[src/rtl/spi_aes_slave.sv]
// spi_aes_slave: SPI slave (CPOL=0, CPHA=0) front-end of the AES core. It receives a
// {mode, block, key} write frame, launches the core, and returns the 128-bit result
// during a later read frame. The SPI pins are oversampled in the clk domain.
// Ports: clk, rst (async, active low); sclk, cs_n, mosi, miso (SPI link);
// core_sel_encrypt, core_data, core_key, core_start, core_done, core_result (AES core);
// busy, result_valid, frame_err (status).
module spi_aes_slave #(
  parameter int Nk = 8,
  localparam int FRAME_BITS = 8 + 128 + Nk * 32
) (
  input  logic              clk,
  input  logic              rst,
  input  logic              sclk,
  input  logic              cs_n,
  input  logic              mosi,
  output logic              miso,
  output logic              core_sel_encrypt,
  output logic [127:0]      core_data,
  output logic [Nk*32-1:0]  core_key,
  output logic              core_start,
  input  logic              core_done,
  input  logic [127:0]      core_result,
  output logic              busy,
  output logic              result_valid,
  output logic              frame_err
);
  // The shift register holds only data+key. Mode bits 7:1 drop off the top, and
  // mode bit 0 is taken from the widened next value on the final shift.
  localparam int SR_BITS = FRAME_BITS - 8;
  localparam logic [8:0] LAST_BIT = 9'(FRAME_BITS - 1);
  localparam logic [8:0] TX_BITS = 9'd128;
  typedef enum logic [2:0] {IDLE, RX, BUSY, READY, TX} state_t;
  state_t state, state_next;
  logic [1:0] sclk_sync, cs_sync, mosi_sync;
  logic sclk_d, cs_d;
  logic sclk_rise, sclk_fall, cs_fall, cs_rise;
  logic rx_shift, rx_last, tx_shift;
  logic [8:0] cnt;
  logic [SR_BITS-1:0] sr;
  logic [SR_BITS:0] frame_next;
  logic [127:0] res, tx_sh;
  always_comb begin
    sclk_rise = sclk_sync[1] & ~sclk_d;
    sclk_fall = ~sclk_sync[1] & sclk_d;
    cs_fall = ~cs_sync[1] & cs_d;
    cs_rise = cs_sync[1] & ~cs_d;
    frame_next = {sr, mosi_sync[1]};
    rx_shift = state == RX && sclk_rise && !cs_sync[1];
    rx_last = rx_shift && cnt == LAST_BIT;
    tx_shift = state == TX && sclk_fall && !cs_sync[1] && cnt != TX_BITS;
  end
  always_ff @(posedge clk or negedge rst)
    if (!rst) state <= IDLE;
    else state <= state_next;
  always_comb begin
    state_next = state;
    case (state)
      IDLE:    state_next = cs_fall ? RX : IDLE;
      RX:      state_next = rx_last ? BUSY : cs_rise ? IDLE : RX;
      BUSY:    state_next = core_done ? READY : BUSY;
      READY:   state_next = cs_fall ? TX : READY;
      TX:      state_next = !cs_rise ? TX : cnt == TX_BITS ? IDLE : READY;
      default: state_next = IDLE;
    endcase
  end
  always_comb begin
    busy = state == BUSY;
    result_valid = state == READY || state == TX;
    miso = state == TX && tx_sh[127];
  end
  // cs_n synchronisers reset to the idle (high) level so release never looks like a select.
  always_ff @(posedge clk or negedge rst) begin
    if (!rst) begin
      sclk_sync <= '0;
      cs_sync <= 2'b11;
      mosi_sync <= '0;
      sclk_d <= 1'b0;
      cs_d <= 1'b1;
      cnt <= '0;
      sr <= '0;
      res <= '0;
      tx_sh <= '0;
      core_start <= 1'b0;
      frame_err <= 1'b0;
      core_sel_encrypt <= 1'b0;
      core_data <= '0;
      core_key <= '0;
    end else begin
      sclk_sync <= {sclk_sync[0], sclk};
      cs_sync <= {cs_sync[0], cs_n};
      mosi_sync <= {mosi_sync[0], mosi};
      sclk_d <= sclk_sync[1];
      cs_d <= cs_sync[1];
      core_start <= rx_last;
      frame_err <= state == RX && cs_rise && !rx_last;
      if (state == IDLE && cs_fall) begin
        cnt <= '0;
        sr <= '0;
      end
      if (rx_shift) begin
        sr <= frame_next[SR_BITS-1:0];
        cnt <= cnt + 9'd1;
      end
      if (rx_last) begin
        core_sel_encrypt <= frame_next[SR_BITS];
        core_data <= frame_next[Nk*32 +: 128];
        core_key <= frame_next[Nk*32-1:0];
      end
      if (state == BUSY && core_done) res <= core_result;
      if (state == READY && cs_fall) begin
        tx_sh <= res;
        cnt <= '0;
      end
      if (tx_shift) begin
        tx_sh <= {tx_sh[126:0], 1'b0};
        cnt <= cnt + 9'd1;
      end
    end
  end
endmodule

[config.mk]
export PLATFORM = asap7
export DESIGN_NAME = spi_aes_slave
export DESIGN_NICKNAME = d
export VERILOG_FILES = /design/src/rtl/spi_aes_slave.sv
export SDC_FILE = /design/constraint.sdc
export NUM_CORES = 2
export LEC_CHECK = 0
export BUFFER_PORTS_ARGS = -buffer_cell BUFx2_ASAP7_75t_R
export CORE_UTILIZATION = 40
export CORNER = TC
export CTS_BUF_LIST = BUFx4_ASAP7_75t_R BUFx8_ASAP7_75t_R
export CTS_CLUSTER_SIZE = 12
export DETAILED_ROUTE_END_ITERATION = 8
export HOLD_SLACK_MARGIN = 6.0
export SLEW_MARGIN = 20
export SYNTH_ARGS = -nofsm -noshare
export SYNTH_HDL_FRONTEND = slang
export SYNTH_SLANG_ARGS = --single-unit
[constraint.sdc]
# times in ps, capacitances in fF
create_clock -name clk -period 300 [get_ports clk]
set_clock_uncertainty 10 [all_clocks]
set_input_delay 30 -clock clk [delete_from_list [all_inputs] [get_ports clk]]
set_output_delay 30 -clock clk [all_outputs]
set_load 3 [all_outputs]
==> metrics.yaml <==
pwr:
  power.switching_mw: 1.87
  internal-power_mw: 4.54
  seqPwrFrac_pct: 37.4
  worst_ir_drop_vdd_v: 0.00293
  p_sw_share_pct: 29.1
  leakage_nw: 725
  p_comb_share_pct: 9.5
  clockPowerShare_pct: 53.1
  p_per_area_nw_per_um2: 7600
drt:
  wl_per_cell_um: 2.36
  vias: 44500
  avgViaCountPerCell: 6.96
  first_pass_iters: 4
  drc: 0
  drt_iter0_drc: 961
  routed_wl_um: 15100
  ant_nets: 0
setup_path:
  arrival_ps: 423
  cp-end-kind: "flop"
  cp-endpoint: "tx_sh[67]"
  crit_start: "state[2]"
  worst-setup-path-type: "reg2reg"
  r2r_slack_ps: -52
  rr_worst_depth: 6
  r2r_start: "state[2]"
  r2r-end: "tx_sh[67]"
  critPathMaxFanout: 64
  required_ps: 372
  cp-start-kind: "flop"
clock_tree:
  cts_tree: "built"
  clkSinkCount: 1047
  clk_pin_slew_worst_paths_ps: 17
  cts-buffers-inserted: 121
  ctsHtreeMaxLevel: 3
  cts_buffer_depth: 3
  cts_root_buf: "BUFx8"
  insertion_delay_ps: 106
sta:
  slew_viol_final: 0
  fin_crit_ps: 352
  post-route-period-util_pct: 117
  fin_ws_ps: -51.5
  slew_headroom_pct: 17.2
  hold-worst-slack_ps: 19.9
  rsz0062_at_grt: "yes"
  max_freq_mhz: 2840
  setup_viol: 1010
  hold_viol: 0
  finalSetupTns_ps: -28602
  tightestPinTransition_ps: 265
synth:
  yosys-top-cells-area: "DFFASRHQNx1, OAI22x1, OA21x2"
  yosysTopAreaCell: "DFFASRHQNx1"
  syn_inst: 3434
  ys_warn_count: 1
  synth_compound_area_share_pct: 22.8
  synth-adder-area-share_pct: 0
  synth_common_cells: "DFFASRHQNx1, INVx1, NAND2x1, OA21x2, OAI22x1"
  synth-async-reset-ratio_pct: 100
  syn_area_per_cell_um2: 0.182
  synthSimpleGateAreaFrac_pct: 7.85
  yosysMostFrequentCell: "DFFASRHQNx1"
  ys.flop_type: "DFFASRHQNx1"
  synth_top_area_share_pct: 63.4
  synth_comb_area_leader: "compound AO/OA/AOI/OAI gates"
  synth_area_um2: 626
  yosysSeqAreaShare_pct: 63.4
  synthXorXnorAreaFrac_pct: 0
  ys_ff_latch: 1047
  synth_cell_type_count: 30
floorplan:
  io_pins: 524
  start_util_pct: 40.2
  num_rows: 146
  die_w_um: 41.6
  coreArea_um2: 1560
  die_h_um: 41.6
  dieArea_um2: 1730
placed_design:
  place_congestion: 0.558
  pre_cts_slack_ps: -30.7
  portBuffers: 523
  place_hpwl_um: 9270
global_routing:
  grt_pass1_vias: 39500
  grt_max_degree: 112
  grt_pass1_wl_um: 22400
  grt_overflow_total: 0
  grt.total_usage_pct: 10.1
finish:
  final_util_pct: 54.2
  diodes: 0
  area_growth_pct: 34.8
  layout.nets: 6073
  drive_above_1_share_pct: 39.1
worst_hold_path:
  hp-class: "in2reg"
flow_run:
  cap_violations: 0
run_status:
  violations: "setup timing"
  outcome: "finished with violations"
## per-layer routing
| metal | share of wire [%] | up-vias | track usage, % | wire (um) |
|---|---|---|---|---|
| M3 | 49 | 2859 | 19.8 | 7330 |
| M6 | 0.080 | 0 | 0.0793 | 12 |
| M2 | 37 | 25800 | 24.6 | 5610 |
| M4 | 11 | 457 | 3.01 | 1660 |
| M7 | 0 | - | 0 | 0 |
| M1 | - | 15400 | - | - |
| M5 | 3.2 | 10 | 2.34 | 482 |
## how the worst min path moves through the flow
| stage | start | end | slack, ps | cells after the start |
|---|---|---|---|---|
| 6_report | core_result[20] | res[20] | 20 | 7 |
| 3_5_place_dp | sclk | sclk_sync[0] | 28 | 1 |
| 3_3_place_gp | sclk | sclk_sync[0] | 29 | 1 |
| 2_1_floorplan | rst | cs_d | -7 | 0 |
| 5_1_grt | core_result[20] | res[20] | 10 | 7 |
| 4_1_cts | core_result[20] | res[20] | 6 | 7 |
## power by group through the flow
stage / sequential (mW) / combinational, mW / clock (mW)
2_1_floorplan: 2.46 / 0.236 / 0
5_1_grt: 2.40 / 0.641 / 3.58
3_3_place_gp: 2.46 / 0.409 / 0
3_5_place_dp: 2.46 / 0.410 / 0
6_report: 2.40 / 0.609 / 3.40
4_1_cts: 2.40 / 0.571 / 3.43
## layout make-up
class / instances / area, um2
timing repair buffer: 1582 / 146
inverter: 406 / 17.8
clock inverter: 21 / 2.45
sequential: 1047 / 397
multi-input combinational: 1734 / 194
clock buffer: 191 / 30.0
fill: 7292 / 713
tie: 1047 / 45.8
tap: 366 / 10.7
## cells in the final DEF, fill, tap and decap left out, types with 16 or more instances in the layout
cell,netlist,routed
OAI22x1,385,385
BUFx3,57,103
INVx1,405,403
NOR2x1,128,128
DFFASRHQNx1,1047,1047
INVx2,0,16
NAND2x2,1,21
OA22x2,127,127
NAND2x1,395,375
BUFx6f,2,93
OAI21x1,130,130
OA21x2,390,390
BUFx12f,0,84
BUFx8,0,146
TIEHIx1,1,1047
BUFx2,186,1261
AO21x1,131,131
BUFx4,0,53
## repair_timing
action                                 in CTS  in global routing
setup buffers                              12                 41
hold buffers                              742                  0
pin swaps                                   5                  6
setup endpoints to repair                 999                997
resized for setup                         117                148
endpoints found under the hold margin    1054                  0
gates cloned                               24                 38
## critical path, cell delays in order (launching register included)
cell and delay, ps:
DFFASRHQNx1 72, BUFx3 29, OR5x1 41, OR2x2 36
BUFx10 31, OA22x2 53, OAI21x1 9
## cell families (layout without fill, tap and decap cells)
family                 count (synthesis)  in the layout
AO/OA/AOI/OAI                       1176           1176
flip-flops                          1047           1047
buffers and inverters                652           2200
AND/OR/NAND/NOR                      558            558
other                                  1           1047
## sequential cells by signal, summed over array words and instances, names as in the netlist
| register | flops |
|---|---|
| cnt | 9 |
| core_data | 128 |
| core_key | 256 |
| core_sel_encrypt | 1 |
| core_start | 1 |
| cs_d | 1 |
| cs_sync | 2 |
| frame_err | 1 |
| mosi_sync | 2 |
| res | 128 |
| sclk_d | 1 |
| sclk_sync | 2 |
| sr | 384 |
| state | 3 |
| tx_sh | 128 |
## per-stage QoR
stage | power (mW) | std cells | cell area, um2
final | 6.41 | 6394 | 843
after global routing | 6.61 | 6394 | 843
after CTS | 6.40 | 6319 | 826
after detailed placement | 2.87 | 5329 | 728
after global placement | 2.87 | 5329 | 728
after floorplan | 2.70 | 4480 | 678
No activity file was read; power rests on OpenSTA's default activity.
